==> config.mk <==
export PLATFORM = ihp-sg13g2
export DESIGN_NAME = cube_frame_sched_flat
export DESIGN_NICKNAME = d
export VERILOG_FILES = /design/src/rtl/cube_frame_sched_if.sv /design/src/rtl/cube_frame_sched.sv /design/src/flat_wrapper.sv
export SDC_FILE = /design/constraint.sdc
export NUM_CORES = 1
export LEC_CHECK = 0
export BUFFER_PORTS_ARGS = -buffer_cell sg13g2_buf_2
export CAP_MARGIN = 20
export CORE_ASPECT_RATIO = 0.9
export CORE_MARGIN = 20
export CORE_UTILIZATION = 55
export DETAILED_ROUTE_END_ITERATION = 12
export GPL_TIMING_DRIVEN = 0
export PLACE_DENSITY = 0.92
export SLEW_MARGIN = 20
export SYNTH_ARGS = -nofsm -noshare
export SYNTH_HDL_FRONTEND = slang
export SYNTH_SLANG_ARGS = --single-unit
==> constraint.sdc <==
create_clock -name clk -period 1.45 [get_ports clk]
set_input_delay 0.0725 -clock clk [delete_from_list [all_inputs] [get_ports clk]]
set_output_delay 0.0725 -clock clk [all_outputs]
set_load 0.02 [all_outputs]
==> src/rtl/cube_frame_sched_if.sv <==
// cube_frame_sched_if: control, raster-channel and shared-DMA signals of the frame scheduler
interface cube_frame_sched_if #(
    parameter int NCH = 4,
    parameter int CW  = 2
);
    logic           go;
    logic           clr_overrun;
    logic [NCH-1:0] chan_drq;
    logic [NCH-1:0] chan_finished;
    logic           dma_nrq;
    logic [NCH-1:0] chan_enable;
    logic [NCH-1:0] chan_ack;
    logic           dma_drq;
    logic           dma_grant_valid;
    logic [CW-1:0]  dma_grant_ch;
    logic           frame_done;
    logic           busy;
    logic           overrun;
    modport master (
        input  go, clr_overrun, chan_drq, chan_finished, dma_nrq,
        output chan_enable, chan_ack, dma_drq, dma_grant_valid, dma_grant_ch, frame_done, busy, overrun
    );
    modport slave (
        output go, clr_overrun, chan_drq, chan_finished, dma_nrq,
        input  chan_enable, chan_ack, dma_drq, dma_grant_valid, dma_grant_ch, frame_done, busy, overrun
    );
endinterface

==> src/rtl/cube_frame_sched.sv <==
// cube_frame_sched: frame tick, start/collect/ack sequencing of raster channels, round-robin DMA arbiter
module cube_frame_sched #(
    parameter int NCH       = 4,
    parameter int CW        = 2,
    parameter int FRAME_DIV = 50000
) (
    input  logic              clk,
    input  logic              reset,
    cube_frame_sched_if.master bus
);
    localparam int TW = $clog2(FRAME_DIV);
    localparam logic [TW-1:0] RELOAD = TW'(FRAME_DIV - 1);
    typedef enum logic [1:0] {IDLE, START, RUN, ACK} state_t;
    state_t         state, state_nx;
    logic [TW-1:0]  cnt;
    logic           tick;
    logic [NCH-1:0] done_mask, seen;
    logic [CW-1:0]  rr_ptr, win, idx, grant_ch;
    logic           grant_valid, overrun_q;
    assign tick = bus.go && cnt == '0;
    assign seen = done_mask | bus.chan_finished;
    // frame timer: held at reload while stopped, counts down and reloads on tick
    always_ff @(posedge clk)
        cnt <= (reset || !bus.go || cnt == '0) ? RELOAD : cnt - 1'b1;
    // state register
    always_ff @(posedge clk)
        state <= reset ? IDLE : state_nx;
    // next state: start on tick, wait for every channel, ack once, back to idle
    always_comb begin
        state_nx = state;
        case (state)
            IDLE:    state_nx = tick ? START : IDLE;
            START:   state_nx = RUN;
            RUN:     state_nx = &seen ? ACK : RUN;
            default: state_nx = IDLE;
        endcase
    end
    // outputs decoded from state so enable/ack are single-cycle pulses
    always_comb begin
        bus.chan_enable = {NCH{state == START}};
        bus.chan_ack    = {NCH{state == ACK}};
        bus.frame_done  = state == ACK;
        bus.busy        = state != IDLE;
    end
    // finished flags latched only during RUN; cleared at START so stale flags are ignored
    always_ff @(posedge clk)
        done_mask <= (reset || state == START) ? '0 : state == RUN ? seen : done_mask;
    // sticky overrun: a tick while a frame is open; setting beats clearing
    always_ff @(posedge clk)
        overrun_q <= reset ? 1'b0 : (tick && state != IDLE) ? 1'b1 : bus.clr_overrun ? 1'b0 : overrun_q;
    // first requester at or after rr_ptr; walking downward leaves the nearest one in win
    always_comb begin
        win = rr_ptr;
        idx = rr_ptr;
        for (int i = NCH - 1; i >= 0; i--) begin
            idx = CW'((int'(rr_ptr) + i) % NCH);
            win = bus.chan_drq[idx] ? idx : win;
        end
    end
    // grant held until burst complete; release edge never grants, forcing an idle cycle
    always_ff @(posedge clk)
        if (reset) begin
            grant_valid <= 1'b0;
            grant_ch    <= '0;
            rr_ptr      <= '0;
        end else if (grant_valid) begin
            grant_valid <= !bus.dma_nrq;
        end else if (|bus.chan_drq) begin
            grant_valid <= 1'b1;
            grant_ch    <= win;
            rr_ptr      <= (win == CW'(NCH - 1)) ? '0 : win + 1'b1;
        end
    assign bus.dma_drq         = grant_valid & bus.chan_drq[grant_ch];
    assign bus.dma_grant_valid = grant_valid;
    assign bus.dma_grant_ch    = grant_ch;
    assign bus.overrun         = overrun_q;
endmodule

==> src/flat_wrapper.sv <==
// flat-port wrapper written by rule: the top's interface ports become plain ports
module cube_frame_sched_flat 
#(
    parameter int NCH       = 4,
    parameter int CW        = 2,
    parameter int FRAME_DIV = 50000
)
  (clk, reset, bus_go, bus_clr_overrun, bus_chan_drq, bus_chan_finished, bus_dma_nrq, bus_chan_enable, bus_chan_ack, bus_dma_drq, bus_dma_grant_valid, bus_dma_grant_ch, bus_frame_done, bus_busy, bus_overrun);
  cube_frame_sched_if #(.NCH(NCH), .CW(CW)) bus_i ();
  input  logic clk;
  input  logic reset;
  input wire logic [$bits(bus_i.go)-1:0] bus_go;
  input wire logic [$bits(bus_i.clr_overrun)-1:0] bus_clr_overrun;
  input wire logic [$bits(bus_i.chan_drq)-1:0] bus_chan_drq;
  input wire logic [$bits(bus_i.chan_finished)-1:0] bus_chan_finished;
  input wire logic [$bits(bus_i.dma_nrq)-1:0] bus_dma_nrq;
  output wire logic [$bits(bus_i.chan_enable)-1:0] bus_chan_enable;
  output wire logic [$bits(bus_i.chan_ack)-1:0] bus_chan_ack;
  output wire logic [$bits(bus_i.dma_drq)-1:0] bus_dma_drq;
  output wire logic [$bits(bus_i.dma_grant_valid)-1:0] bus_dma_grant_valid;
  output wire logic [$bits(bus_i.dma_grant_ch)-1:0] bus_dma_grant_ch;
  output wire logic [$bits(bus_i.frame_done)-1:0] bus_frame_done;
  output wire logic [$bits(bus_i.busy)-1:0] bus_busy;
  output wire logic [$bits(bus_i.overrun)-1:0] bus_overrun;
  assign bus_i.go = bus_go;
  assign bus_i.clr_overrun = bus_clr_overrun;
  assign bus_i.chan_drq = bus_chan_drq;
  assign bus_i.chan_finished = bus_chan_finished;
  assign bus_i.dma_nrq = bus_dma_nrq;
  assign bus_chan_enable = bus_i.chan_enable;
  assign bus_chan_ack = bus_i.chan_ack;
  assign bus_dma_drq = bus_i.dma_drq;
  assign bus_dma_grant_valid = bus_i.dma_grant_valid;
  assign bus_dma_grant_ch = bus_i.dma_grant_ch;
  assign bus_frame_done = bus_i.frame_done;
  assign bus_busy = bus_i.busy;
  assign bus_overrun = bus_i.overrun;
  cube_frame_sched #(.NCH(NCH), .CW(CW), .FRAME_DIV(FRAME_DIV)) u_core (.clk(clk), .reset(reset), .bus(bus_i));
endmodule
==> ihp-sg13g2_excerpts/config.mk <==
# Excerpt of ihp-sg13g2/config.mk
# A value set with ?= is a default, which the design's own settings replace.
export DONT_USE_CELLS += \
sg13g2_lgcp_1 \
sg13g2_sighold \
sg13g2_slgcp_1 \
sg13g2_dfrbp_2
export IO_PLACER_V ?= Metal2
export IO_PLACER_H ?= Metal3
export CORE_MARGIN ?= 17.5
export PLACE_DENSITY ?= 0.65
export MIN_ROUTING_LAYER    ?= Metal2
export MAX_ROUTING_LAYER    ?= Metal5
==> ihp-sg13g2_excerpts/tech.lef <==
# Excerpt of ihp-sg13g2/lef/sg13g2_tech.lef
LAYER Metal1
  TYPE ROUTING ;
  DIRECTION HORIZONTAL ;
  PITCH 0.42 ;
  WIDTH 0.16 ;
END Metal1
LAYER Metal2
  TYPE ROUTING ;
  DIRECTION VERTICAL ;
  PITCH 0.48 ;
  WIDTH 0.20 ;
END Metal2
LAYER Metal3
  TYPE ROUTING ;
  DIRECTION HORIZONTAL ;
  PITCH 0.42 ;
  WIDTH 0.20 ;
END Metal3
LAYER Metal4
  TYPE ROUTING ;
  DIRECTION VERTICAL ;
  PITCH 0.48 ;
  WIDTH 0.20 ;
END Metal4
LAYER Metal5
  TYPE ROUTING ;
  DIRECTION HORIZONTAL ;
  PITCH 0.42 ;
  WIDTH 0.20 ;
END Metal5
# Excerpt of ihp-sg13g2/lef/sg13g2_stdcell.lef
SITE CoreSite
  CLASS CORE ;
  SIZE 0.48 BY 3.78 ;
END CoreSite
==> ihp-sg13g2_excerpts/setRC.tcl <==
# Excerpt of ihp-sg13g2/setRC.tcl
# Resistance in kohm and capacitance in pF, per um of wire. Final timing uses extracted values instead.
set_layer_rc -layer Metal2 -resistance 2.53519E-03 -capacitance 1.69121E-04
set_layer_rc -layer Metal3 -resistance 1.54329E-03 -capacitance 1.82832E-04
set_layer_rc -layer Metal4 -resistance 6.31424E-04 -capacitance 1.66454E-04
set_layer_rc -layer Metal5 -resistance 6.84051E-04 -capacitance 8.57431E-05
set_wire_rc -signal -resistance 2.07259E-03 -capacitance 1.73072E-04
set_wire_rc -clock -resistance 2.48603E-03 -capacitance 1.44812E-04
==> ihp-sg13g2_excerpts/cells.lib <==
/* Parts of the Liberty data used for synthesis and timing (excerpt, values as in the source).
   Cells: for some kinds of gate, the type with the most instances after synthesis of the first run.
   Some cells of the worst setup path after layout of the first run are included. Some of that
   path's arcs have their delay table, with only the index points near the path's slews and loads.
   Other cells, attributes and tables are omitted. */
/* ihp-sg13g2/lib/sg13g2_stdcell_typ_1p20V_25C.lib */
library (sg13g2_stdcell_typ_1p20V_25C) {
  delay_model : table_lookup;
  capacitive_load_unit (1,pf);
  leakage_power_unit : "1pW";
  time_unit : "1ns";
  voltage_unit : "1V";
  nom_temperature : 25;
  nom_voltage : 1.2;
  operating_conditions (sg13g2_stdcell_typ_1p20V_25C) {
    process : 1;
    temperature : 25;
    voltage : 1.2;
  }
  lu_table_template (TIMING_DELAY_7x7ds1) {
    variable_1 : input_net_transition;
    variable_2 : total_output_net_capacitance;
  }
  cell (sg13g2_a21oi_1) {
    area : 9.072;
    pin (Y) {
      direction : "output";
      function : "!((A1*A2)+B1)";
      max_capacitance : 0.3;
      timing () {
        related_pin : "A2";
        timing_sense : negative_unate;
        timing_type : combinational;
        cell_rise (TIMING_DELAY_7x7ds1) {
          index_1 ("0.0186, 0.0966");
          index_2 ("0.001, 0.0234, 0.039");
          values ( \
            "0.0549455, 0.186451, 0.276798", \
            "0.0831245, 0.219637, 0.310125" \
          );
        }
      }
    }
    pin (A1) {
      direction : "input";
      capacitance : 0.00301392;
    }
    pin (A2) {
      direction : "input";
      capacitance : 0.00304949;
    }
    pin (B1) {
      direction : "input";
      capacitance : 0.00287829;
    }
  }
  cell (sg13g2_buf_4) {
    area : 14.5152;
    pin (X) {
      direction : "output";
      function : "A";
      max_capacitance : 1.2;
      timing () {
        related_pin : "A";
        timing_sense : positive_unate;
        timing_type : combinational;
        cell_fall (TIMING_DELAY_7x7ds1) {
          index_1 ("0.0186, 0.0966");
          index_2 ("0.001, 0.0936");
          values ( \
            "0.0624446, 0.126646", \
            "0.0998451, 0.165055" \
          );
        }
      }
    }
    pin (A) {
      direction : "input";
      capacitance : 0.00370215;
    }
  }
  cell (sg13g2_dfrbpq_1) {
    area : 48.9888;
    cell_leakage_power : 510.516;
    pin (Q) {
      direction : "output";
      function : "IQ";
      max_capacitance : 0.3;
    }
    pin (CLK) {
      direction : "input";
      capacitance : 0.00276968;
    }
    pin (D) {
      direction : "input";
      capacitance : 0.00141962;
    }
    pin (RESET_B) {
      direction : "input";
      capacitance : 0.00508666;
    }
    ff (IQ,IQN) {
      clear : "RESET_B'";
      clocked_on : "CLK";
      next_state : "D";
    }
  }
  cell (sg13g2_nand3_1) {
    area : 9.072;
    pin (Y) {
      direction : "output";
      function : "!(A*B*C)";
      max_capacitance : 0.3;
      timing () {
        related_pin : "C";
        timing_sense : negative_unate;
        timing_type : combinational;
        cell_fall (TIMING_DELAY_7x7ds1) {
          index_1 ("0.0186, 0.0966, 0.174, 0.3294");
          index_2 ("0.001, 0.0234, 0.039");
          values ( \
            "0.0571511, 0.192513, 0.285443", \
            "0.0828929, 0.223763, 0.317191", \
            "0.099889, 0.250183, 0.344842", \
            "0.123249, 0.295429, 0.395541" \
          );
        }
      }
    }
    pin (A) {
      direction : "input";
      capacitance : 0.00287977;
    }
    pin (B) {
      direction : "input";
      capacitance : 0.00300949;
    }
    pin (C) {
      direction : "input";
      capacitance : 0.00297917;
    }
  }
  cell (sg13g2_nor2_1) {
    area : 7.2576;
    cell_leakage_power : 82.9235;
    pin (Y) {
      direction : "output";
      function : "!(A+B)";
      max_capacitance : 0.3;
    }
    pin (A) {
      direction : "input";
      capacitance : 0.00304068;
    }
    pin (B) {
      direction : "input";
      capacitance : 0.00291906;
    }
  }
  cell (sg13g2_nor2_2) {
    area : 10.8864;
    pin (Y) {
      direction : "output";
      function : "!(A+B)";
      max_capacitance : 0.3;
      timing () {
        related_pin : "B";
        timing_sense : negative_unate;
        timing_type : combinational;
        cell_rise (TIMING_DELAY_7x7ds1) {
          index_1 ("0.0186, 0.0966");
          index_2 ("0.0234, 0.039, 0.0648");
          values ( \
            "0.0993172, 0.144975, 0.219761", \
            "0.133242, 0.179925, 0.255235" \
          );
        }
      }
    }
    pin (A) {
      direction : "input";
      capacitance : 0.00580332;
    }
    pin (B) {
      direction : "input";
      capacitance : 0.00560432;
    }
  }
  cell (sg13g2_o21ai_1) {
    area : 9.072;
    cell_leakage_power : 126.64;
    pin (Y) {
      direction : "output";
      function : "!((A1+A2)*B1)";
      max_capacitance : 0.3;
    }
    pin (A1) {
      direction : "input";
      capacitance : 0.00337155;
    }
    pin (A2) {
      direction : "input";
      capacitance : 0.0033406;
    }
    pin (B1) {
      direction : "input";
      capacitance : 0.00320963;
    }
  }
  cell (sg13g2_or2_1) {
    area : 9.072;
    pin (X) {
      direction : "output";
      function : "(A+B)";
      max_capacitance : 0.3;
      timing () {
        related_pin : "B";
        timing_sense : positive_unate;
        timing_type : combinational;
        cell_fall (TIMING_DELAY_7x7ds1) {
          index_1 ("0.0186, 0.0966");
          index_2 ("0.001, 0.0234, 0.039");
          values ( \
            "0.0860163, 0.150795, 0.186651", \
            "0.117977, 0.183621, 0.219802" \
          );
        }
      }
    }
    pin (A) {
      direction : "input";
      capacitance : 0.00246875;
    }
    pin (B) {
      direction : "input";
      capacitance : 0.00229712;
    }
  }
}
* Use of the excerpt's cells after synthesis of the first run
** Instances and area
- dfrbpq_1 :: count 28, total area 1371.7 µm²
- nor2_1 :: count 16, total area 116.1 µm²
- o21ai_1 :: count 11, total area 99.8 µm²
- a21oi_1 :: count 9, total area 81.6 µm²
- nand3_1 :: count 3, total area 27.2 µm²
- or2_1 :: count 3, total area 27.2 µm²
- buf_4 :: count 2, total area 29.0 µm²
- nor2_2 :: count 1, total area 10.9 µm²
- other types (19) :: count 84, total area 881.6 µm²
- all cells :: count 157, total area 2645.2 µm²

* Cell delays on the worst setup path of the routed design of the first run
Extracted parasitics: loads include the wires, and delays are computed at the effective capacitance, not at the whole load.
** Launch
- Path kind :: reg2reg
- Clock arrival at the launching flip-flop :: 0.1953 ns
** Arcs
- dfrbpq_1 :: arc CLK->Q, edge in and out rise->fall, input wire delay 0.0000 ns, slew at the input 0.0476 ns, fanout 4, load capacitance 0.0180 pF, arc delay 0.2098 ns, output arrival 0.4051 ns
- or3_1 :: arc B->X, edge in and out fall->fall, input wire delay 0.0001 ns, slew at the input 0.0631 ns, fanout 1, load capacitance 0.0041 pF, arc delay 0.1544 ns, output arrival 0.5596 ns
- buf_4 :: arc A->X, edge in and out fall->fall, input wire delay 0.0000 ns, slew at the input 0.0368 ns, fanout 7, load capacitance 0.0279 pF, arc delay 0.0898 ns, output arrival 0.6495 ns
- or4_1 :: arc B->X, edge in and out fall->fall, input wire delay 0.0002 ns, slew at the input 0.0353 ns, fanout 2, load capacitance 0.0127 pF, arc delay 0.2323 ns, output arrival 0.8819 ns
- or2_1 :: arc B->X, edge in and out fall->fall, input wire delay 0.0002 ns, slew at the input 0.0723 ns, fanout 1, load capacitance 0.0062 pF, arc delay 0.1231 ns, output arrival 1.0052 ns
- buf_4 :: arc A->X, edge in and out fall->fall, input wire delay 0.0001 ns, slew at the input 0.0367 ns, fanout 7, load capacitance 0.0292 pF, arc delay 0.0906 ns, output arrival 1.0958 ns
- nor2_2 :: arc B->Y, edge in and out fall->rise, input wire delay 0.0003 ns, slew at the input 0.0362 ns, fanout 6, load capacitance 0.0299 pF, arc delay 0.1259 ns, output arrival 1.2220 ns
- nand3_1 :: arc C->Y, edge in and out rise->fall, input wire delay 0.0003 ns, slew at the input 0.1394 ns, fanout 1, load capacitance 0.0046 pF, arc delay 0.1157 ns, output arrival 1.3380 ns
- a21oi_1 :: arc A2->Y, edge in and out fall->rise, input wire delay 0.0000 ns, slew at the input 0.0690 ns, fanout 1, load capacitance 0.0036 pF, arc delay 0.0890 ns, output arrival 1.4270 ns
** End of the path
- Arrival :: 1.4271 ns
- Data required time :: 1.5226 ns
- Slack :: 0.0955 ns

==> flow_summary_export.csv, run 1 <==
group,metric,value,unit
setup_path,crit_arrival,1.43,ns
cells_and_area,layout-drive-gt1-share,16.5,%
floorplanning,nWellTaps,0,
pwr,netSwitchingPower,0.271,mW
detailed_routing,drc,0,
clocking,cts_resized,0,
timing,hold_viol_final,0,
clocking,clk_pin_slew,0.05,ns
synth,seq_area_frac_synth,51.9,%
pwr,clockPowerShare,18.1,%
placed_design,port_buffers,27,
setup_path,crit_type,"reg -> reg",
floorplanning,coreArea,4380,µm²
detailed_routing,drtAntennaViolNets,0,
timing,slew_headroom,89.1,%
timing,rsz0062_at_grt,"yes",
timing,min_period_over_period,93.4,%
grt,grt_usage,5.60,%
timing,worst_pin_slew,0.272,ns
timing,min_period,1.35,ns
grt,antenna_found_initial,0,
setup_path,crit_required,1.52,ns
setup_path,crit_top_cell,"buf_4",
floorplanning,die_width,113,µm
floorplanning,start_util,60.3,%
pwr,p_int,1.27,mW
detailed_routing,drt-pass1-iter-count,4,
job,max_cap_violations,0,
detailed_routing,wl,4.47,mm
setup_path,slowest_delay,0.23,ns
clocking,clock_sinks,28,
synth,synth_cell_type_count,27,
setup_path,crit_fanout,7,
timing,drv_fanout,0,
detailed_routing,routed_via_density,5.44,
clocking,cts_tree,"built",
cells_and_area,syn_to_final_growth,20.0,%
clocking,worstSkewPairLatency,0.20,ns
status,status,"finished clean",
setup_path,worst_path_max_delay_cell,"or4_1",
clocking,clockBufferDepth,2,
clocking,hold_buffers,0,
worst_hold_path,hold_class,"in -> reg",
pwr,p_leak,91.7,nW
detailed_routing,routedWlPerCell,20.5,µm
floorplanning,die-height,106,µm
clocking,cts_inserted_buffers,5,
placed_design,dp_cells,212,
timing,final_max_slew_viol_count,0,
grt,grt_overflow,0,
cells_and_area,stdcell_count,218,
pwr,comb_power_share,11.9,%
synth,syn_area,2650,µm²
detailed_routing,vias,1187,
timing,finalHoldWorstSlack,0.0177,ns
timing,fin_skew,0.00288,ns
synth,postSynthCellCount,157,
clocking,ctsRootBufferMaster,"buf_4",
cells_and_area,final_nets,233,
synth,synth-seq-cells,28,
synth,avgSynthCellArea,16.8,µm²
placed_design,dp_hpwl,3.63,mm
setup_path,start_kind,"flop",
placed_design,routabilityCongestion,0.589,
pwr,peakVddDrop,0.00344,V
grt,grt_pass1_wl,7.29,mm
pwr,p_seq_share,69.9,%
grt,grt_pass1_vias,1184,
floorplanning,die-area,12000,µm²
pwr,pwr_density_cell,486,nW/µm²
placed_design,postPlaceCellArea,3090,µm²
timing,finalSetupViolations,0,
setup_path,worst_setup_path_end_kind,"flop",
cells_and_area,final_area,3170,µm²
setup_path,cp_cell_sequence,"or3_1 > buf_4 > or4_1 > or2_1 > buf_4 > nor2_2 > nand3_1 > a21oi_1",
clocking,post-cts-setup-buffers,0,
pwr,p_sw_share,17.6,%
floorplanning,num_rows,16,
cells_and_area,diodes,0,
timing,fmax,738,MHz
floorplanning,num_io_pins,28,
detailed_routing,drt_iter0_markers,52,
grt,grt_max_degree,9,
synth,yosys_warnings,1,
clocking,cts_max_level,2,
[path summary, 6_finish.rpt]
| check | startpoint | to | slack (ns) | cells after the start |
|---|---|---|---|---|
| min reg2reg | u_core.cnt[0] | u_core.cnt[0] | 0.31 | 1 |
| min | reset | u_core.state[0] | 0.02 | 2 |
| max reg2reg | u_core.cnt[0] | u_core.bus.overrun | 0.1 | 8 |
| max | u_core.cnt[0] | u_core.bus.overrun | 0.1 | 8 |
[Yosys cell counts]
cell | number | area [µm²]
dfrbpq_1 | 28 | 1370
nor2_1 | 16 | 116
o21ai_1 | 11 | 99.8
nand2_1 | 10 | 72.6
a21oi_1 | 9 | 81.6
nor2b_1 | 9 | 81.6
buf_1 | 8 | 58.1
nor3_1 | 8 | 72.6
nand2b_1 | 7 | 63.5
inv_1 | 6 | 32.7
a22oi_1 | 5 | 54.2
xnor2_1 | 5 | 72.6
nand3b_1 | 4 | 50.8
nor4_1 | 4 | 43.5
or3_1 | 4 | 50.8
and2_1 | 3 | 27.2
nand3_1 | 3 | 27.2
or2_1 | 3 | 27.2
or4_1 | 3 | 43.5
buf_4 | 2 | 29.0
mux4_1 | 2 | 76.2
xor2_1 | 2 | 29.0
a21o_1 | 1 | 12.7
mux2_1 | 1 | 18.1
nor2_2 | 1 | 10.9
or3_2 | 1 | 14.5
tiehi | 1 | 7.26
[cell type report]
| class | instances | area (µm²) |
|---|---|---|
| Tie cell | 28 | 203 |
| Inverter | 6 | 32.7 |
| Buffer | 10 | 87.1 |
| Multi-Input combinational cell | 112 | 1150 |
| Clock buffer | 5 | 72.6 |
| Sequential cell | 28 | 1370 |
| Timing Repair Buffer | 29 | 259 |
| Fill cell | 208 | 1210 |
[power groups by stage]
| stage | registers [mW] | clock network (mW) | logic (mW) |
|---|---|---|---|
| after global placement | 1.09 | 0 | 0.176 |
| after detailed placement | 1.09 | 0 | 0.182 |
| after CTS | 1.08 | 0.289 | 0.183 |
| after global routing | 1.08 | 0.320 | 0.201 |
| final | 1.08 | 0.280 | 0.184 |
| after floorplan | 1.09 | 0 | 0.125 |
[metal layers]
| metal | track usage [%] | wire length, µm | vias to the layer above |
|---|---|---|---|
| Metal3 | 8.19 | 1820 | 22 |
| Metal1 | - | - | 654 |
| Metal2 | 15.1 | 2520 | 511 |
| Metal4 | 0 | 127 | 0 |
| Metal5 | 0 | 0 | - |
[placed cells by master (no fill, tap or decap)]
cell type / netlist / routed
inv_1: 6 / 6
buf_4: 2 / 7
buf_2: 0 / 27
dfrbpq_1: 28 / 28
or3_2: 1 / 1
mux2_1: 1 / 1
nand3_1: 3 / 3
and2_1: 3 / 3
a21o_1: 1 / 1
tiehi: 1 / 28
nand3b_1: 4 / 4
or4_1: 3 / 3
nand2_1: 10 / 10
o21ai_1: 11 / 11
a21oi_1: 9 / 9
mux4_1: 2 / 2
or3_1: 4 / 4
nor4_1: 4 / 4
buf_1: 8 / 10
xor2_1: 2 / 2
xnor2_1: 5 / 5
nand2b_1: 7 / 7
nor2b_1: 9 / 9
or2_1: 3 / 3
nor2_1: 16 / 16
a22oi_1: 5 / 5
nor3_1: 8 / 8
nor2_2: 1 / 1
[metrics by stage]
step                      util (%)  setup slack [ns]  power [mW]  setup TNS, ns
after floorplan                  -             0.250        1.22              0
after global placement        70.4             0.129        1.27              0
after detailed placement      70.6             0.106        1.28              0
after CTS                     72.2            0.0679        1.55              0
after global routing          72.4          -0.00301        1.60       -0.00301
final                         72.4            0.0955        1.54              0
[cell families (layout without fill, tap and decap cells)]
group	count (synthesis)	in the layout	share of synthesized area [%]
AOI/OAI and AO/OA	26	26	9.39
xor gates and xnor gates	7	7	3.84
buffers and inverters	16	50	4.53
DFF	28	28	51.9
muxes	3	3	3.57
other	1	28	0.274
and+or+nand+nor	76	76	26.5
[critical path: cells and delay by family, from the launching register on]
kind,cells,cell delay (ns)
simple gates,5,0.75
buf+inv,2,0.18
flops,1,0.21
compound gates,1,0.09
[sequential cells by signal (all words and copies together), names as in the netlist]
| signal | count |
|---|---|
| u_core.rr_ptr | 2 |
| u_core.state | 2 |
| u_core.bus.overrun | 1 |
| u_core.bus.dma_grant_valid | 1 |
| u_core.cnt | 16 |
| u_core.bus.dma_grant_ch | 2 |
| u_core.done_mask | 4 |
(Power assumes the default switching activity.)
==> inputs of run 2 (changes only) <==
ABC_AREA = 0   (was not set)
CTS_CLUSTER_DIAMETER = 120   (was not set)
PLACE_DENSITY = 0.8   (was 0.92)
==> run 2 against run 1 <==
Against the previous run: final area fell by 0.23%; clock power barely moved; sequential power about the same; clock-buffer cell count is the same; first-iteration DRC count increased by 35%; combinational power increased by 3%; wire length is 3.0% higher; die area did not move; largest power group unchanged.
==> flow_summary_export.csv, run 2 (synthesis results as in run 1) <==
group,metric,value,unit
pwr,p_leak,90.8,nW
clocking,ctsRootBufferMaster,"buf_4",
floorplanning,die-height,106,µm
pwr,pwr_density_cell,489,nW/µm²
pwr,p_int,1.27,mW
detailed_routing,metal4_length,95,µm
timing,fin_skew,0.00382,ns
clocking,cts_max_level,2,
timing,min_period_over_period,94.6,%
floorplanning,die_width,113,µm
clocking,cts_inserted_buffers,5,
clocking,cts_resized,0,
status,status,"finished clean",
timing,min_period,1.37,ns
pwr,p_sw_share,17.9,%
pwr,netSwitchingPower,0.277,mW
pwr,comb_power_share,12.3,%
cells_and_area,final_cell_mix,"dfrbpq_1 (28), tiehi (28), buf_2 (27)",
floorplanning,nWellTaps,0,
detailed_routing,drt-pass1-iter-count,6,
grt,grt_usage,5.79,%
clocking,worstSkewPairLatency,0.19,ns
pwr,p_seq_share,69.7,%
timing,slew_headroom,87.2,%
setup_path,worst_setup_path_end_kind,"flop",
detailed_routing,drt-metal2-wl,2.70,mm
cells_and_area,regMostFlops,"u_core.cnt",
clocking,clk_pin_slew,0.05,ns
cells_and_area,final_nets,232,
cells_and_area,nFillCells,213,
detailed_routing,metal3WireLength,1.80,mm
setup_path,crit_fanout,7,
timing,drv_fanout,0,
floorplanning,num_io_pins,28,
timing,final_max_slew_viol_count,0,
timing,worst_pin_slew,0.320,ns
job,max_cap_violations,0,
floorplanning,coreArea,4380,µm²
timing,fmax,729,MHz
detailed_routing,vias,1194,
clocking,hold_buffers,0,
floorplanning,start_util,60.3,%
cells_and_area,layout-drive-gt1-share,16.6,%
pwr,clockPowerShare,18.0,%
placed_design,routabilityCongestion,0.512,
setup_path,start_kind,"flop",
setup_path,crit_required,1.52,ns
detailed_routing,drc,0,
clocking,clock_sinks,28,
timing,rsz0062_at_grt,"no",
timing,hold_viol_final,0,
placed_design,dp_hpwl,3.73,mm
clocking,post-cts-setup-buffers,0,
setup_path,crit_arrival,1.44,ns
cells_and_area,diodes,0,
timing,finalSetupViolations,0,
floorplanning,die-area,12000,µm²
grt,grt_max_degree,9,
grt,grt_pass1_wl,7.57,mm
cells_and_area,stdcell_count,217,
setup_path,rrSetupSlack,0.08,ns
placed_design,port_buffers,27,
pwr,peakVddDrop,0.00476,V
grt,antenna_found_initial,0,
cells_and_area,syn_to_final_growth,19.7,%
grt,grt_overflow,0,
floorplanning,num_rows,16,
clocking,clockBufferDepth,2,
worst_hold_path,hold_class,"in -> reg",
placed_design,dp_cells,212,
grt,grt_pass1_vias,1229,
setup_path,crit_type,"reg -> reg",
timing,fin_setup_tns,0,ns
detailed_routing,routed_via_density,5.50,
cells_and_area,reg_top3,"u_core.cnt: 16 flops, u_core.done_mask: 4 flops",
detailed_routing,wl,4.60,mm
detailed_routing,routedWlPerCell,21.2,µm
detailed_routing,drtAntennaViolNets,0,
cells_and_area,largest_reg_flops,16,
clocking,cts_tree,"built",
detailed_routing,drt_iter0_markers,70,
==> run 2: critical path, stage by stage (launching register included) <==
cell,delay (ns)
dfrbpq_1,0.22
or3_1,0.16
buf_4,0.09
or4_1,0.22
or2_1,0.11
buf_4,0.09
nor2_2,0.13
nand3_1,0.13
a21oi_1,0.10
==> run 2: power by group through the flow <==
stage          clock network (mW)  registers [mW]  logic (mW)
2_1_floorplan                   0            1.09       0.125
3_3_place_gp                    0            1.09       0.175
3_5_place_dp                    0            1.09       0.185
4_1_cts                     0.291            1.08       0.188
5_1_grt                     0.316            1.08       0.208
6_report                    0.279            1.08       0.190
==> run 2: layout make-up <==
| class | instances | area, µm² | share of cell area, % |
|---|---|---|---|
| inverter | 6 | 32.7 | 1.03 |
| buffer | 10 | 87.1 | 2.75 |
| tie | 28 | 203 | 6.42 |
| timing repair buffer | 28 | 252 | 7.97 |
| multi-input combinational | 112 | 1150 | 36.2 |
| sequential | 28 | 1370 | 43.3 |
| clock buffer | 5 | 72.6 | 2.29 |
==> run 2: metal layers <==
layer / vias up / track usage (%) / share of wire, %
Metal1: 650 / - / -
Metal2: 520 / 16.2 / 59
Metal3: 24 / 8.03 / 39
Metal4: 0 / 0 / 2.1
Metal5: - / 0 / 0
==> run 2: metrics by stage <==
stage / setup slack, ns / utilization (%) / hold WS (ns) / total power, mW / area (µm²)
finish: 0.0776 / 72.2 / 0.0281 / 1.55 / 3170
global route: 0.00127 / 72.2 / 0.0115 / 1.61 / 3170
CTS: 0.0712 / 72.2 / 0.0177 / 1.56 / 3170
global placement: 0.122 / 70.4 / 0.218 / 1.27 / 3090
floorplan: 0.250 / - / 0.131 / 1.22 / 2840
detailed placement: 0.0897 / 70.6 / 0.228 / 1.28 / 3090
==> run 2: worst paths after layout <==
path / from / endpoint / cells after the start
min: reset / u_core.state[0] / 2
max reg2reg: u_core.cnt[0] / u_core.bus.overrun / 8
min reg2reg: u_core.cnt[0] / u_core.cnt[0] / 1
max: u_core.cnt[0] / u_core.bus.overrun / 8
==> inputs of run 3 (changes only) <==
CORE_MARGIN = 17   (was 20)
==> run 3 against run 2 <==
Against the previous run: wire length fell by 3.2%; non-clock buffer count rose by 3; die area fell by 11%; via count fell by 0.50%; final area rose by 0.69%; critical path depth did not move; sequential power barely moved; register-to-register slack improved by 0.02 ns; clock skew fell by 0.00057 ns; maximum frequency rose by 1.6%; hold slack got worse by 0.0055 ns; critical path type unchanged; largest cell class unchanged; largest power group unchanged; highest routed layer unchanged.
==> flow_summary_export.csv, run 3 (synthesis results as in run 1) <==
group,metric,value,unit
placed_design,pre_cts_ws,0.104,ns
placed_design,dp_hpwl,3.51,mm
floorplanning,die-area,10700,µm²
timing,worst_pin_slew,0.316,ns
grt,grt_usage,6.16,%
clocking,worstSkewPairLatency,0.19,ns
cells_and_area,diodes,0,
setup_path,r2r_start,"u_core.cnt[0]",
cells_and_area,syn_to_final_growth,20.5,%
grt,grt_pass1_wl,7.16,mm
detailed_routing,drc,0,
detailed_routing,vias,1188,
pwr,p_seq_share,69.5,%
detailed_routing,metal3WireLength,1.67,mm
timing,drv_fanout,0,
setup_path,crit_arrival,1.42,ns
detailed_routing,drtAntennaViolNets,0,
pwr,p_sw_share,18.1,%
setup_path,worst_path_max_delay_cell,"or4_1",
setup_path,slowest_delay,0.23,ns
floorplanning,die-height,99.8,µm
clocking,cts_max_level,2,
grt,grt_max_degree,9,
grt,antenna_found_initial,0,
setup_path,ff2ff_path_depth,8,
setup_path,crit_fanout,7,
cells_and_area,final_area,3190,µm²
cells_and_area,final_nets,235,
clocking,cts_inserted_buffers,5,
detailed_routing,drt-metal2-wl,2.66,mm
worst_hold_path,hold_path_startpoint,"reset",
timing,hold_viol_final,0,
detailed_routing,drt-pass1-iter-count,4,
timing,finalSetupViolations,0,
detailed_routing,wl,4.45,mm
worst_hold_path,hold_class,"in -> reg",
detailed_routing,routed_via_density,5.40,
floorplanning,num_io_pins,28,
setup_path,crit_type,"reg -> reg",
worst_hold_path,hold_depth,2,
timing,slew_headroom,87.4,%
detailed_routing,metal4_length,113,µm
pwr,peakVddDrop,0.00380,V
cells_and_area,layout-drive-gt1-share,16.4,%
setup_path,worst_setup_path_end_kind,"flop",
pwr,p_leak,88.4,nW
cells_and_area,regMostFlops,"u_core.cnt",
timing,setup_slack,0.0999,ns
pwr,netSwitchingPower,0.281,mW
floorplanning,num_rows,16,
cells_and_area,largest_reg_flops,16,
cells_and_area,final_cell_mix,"dfrbpq_1 (28), tiehi (28), buf_2 (27)",
placed_design,port_buffers,27,
clocking,cts_tree,"built",
pwr,p_int,1.27,mW
cells_and_area,reg_top3,"u_core.cnt: 16 flops, u_core.done_mask: 4 flops",
setup_path,start_kind,"flop",
clocking,clockBufferDepth,2,
floorplanning,nWellTaps,0,
floorplanning,die_width,107,µm
pwr,pwr_density_cell,487,nW/µm²
job,max_cap_violations,0,
pwr,clockPowerShare,18.1,%
floorplanning,coreArea,4380,µm²
cells_and_area,stdcell_count,220,
timing,rsz0062_at_grt,"no",
setup_path,setup.worst_path.start,"u_core.cnt[0]",
detailed_routing,drt_iter0_markers,75,
timing,min_period_over_period,93.1,%
clocking,clk_pin_slew,0.05,ns
clocking,ctsRootBufferMaster,"buf_4",
placed_design,dp_cells,212,
clocking,clock_sinks,28,
pwr,comb_power_share,12.4,%
grt,grt_overflow,0,
cells_and_area,final_util,72.7,%
setup_path,crit_required,1.52,ns
status,status,"finished clean",
detailed_routing,routedWlPerCell,20.2,µm
floorplanning,start_util,60.3,%
setup_path,crit_top_cell,"buf_4",
grt,grt_pass1_vias,1205,
setup_path,cp_cell_sequence,"or3_1 > buf_4 > or4_1 > or2_1 > buf_4 > nor2_2 > nor2_1 > nand3b_1",
timing,fin_skew,0.00325,ns
timing,min_period,1.35,ns
timing,fin_setup_tns,0,ns
timing,final_max_slew_viol_count,0,
placed_design,routabilityCongestion,0.515,
timing,fmax,741,MHz
placed_design,postPlaceCellArea,3090,µm²
==> run 3: cell count changes in the layout (fill, tap and decap cells not counted), sizes merged <==
cell | previous run | this run
buf | 43 | 46
==> run 3: through the flow <==
step,hold WS [ns],power [mW]
final,0.0226,1.55
after global routing,0.0113,1.61
after CTS,0.0168,1.56
after detailed placement,0.225,1.28
after global placement,0.217,1.27
after floorplan,0.131,1.22
==> run 3: area by class of cell <==
cell class / instances / area, µm²
sequential: 28 / 1370
fill: 209 / 1200
multi-input combinational: 112 / 1150
timing repair buffer: 31 / 274
tie: 28 / 203
buffer: 10 / 87.1
clock buffer: 5 / 72.6
inverter: 6 / 32.7
==> run 3: worst max-delay path: cells and delay by family, from the launching register on <==
kind / cells / cell delay [ns]
AND/OR/NAND/NOR: 6 / 0.83
flip-flops: 1 / 0.21
buffers and inverters: 2 / 0.18
==> run 3: path summary, 6_finish.rpt <==
path,slack (ns),end
max,0.1,u_core.cnt[3]
min,0.02,u_core.state[0]
max reg2reg,0.1,u_core.cnt[3]
min reg2reg,0.30,u_core.bus.overrun
==> run 3: power by group through the flow <==
stage | sequential [mW] | clock [mW] | combinational [mW]
CTS | 1.08 | 0.291 | 0.189
global placement | 1.09 | 0 | 0.174
floorplan | 1.09 | 0 | 0.125
detailed placement | 1.09 | 0 | 0.188
global route | 1.08 | 0.319 | 0.207
finish | 1.08 | 0.282 | 0.192
==> run 3: what timing repair did <==
| item | CTS | global route |
|---|---|---|
| setup buffers | 0 | 3 |
| hold buffers | 0 | 0 |
| endpoints found under the setup margin | 0 | 5 |
| gates resized for setup | 0 | 0 |
==> run 3: metal layers <==
metal	track usage, %	up-vias	part of all wire [%]
Metal2	17.2	503	60
Metal4	0.139	0	2.5
Metal5	0	-	0
Metal1	-	661	-
Metal3	8.45	24	38
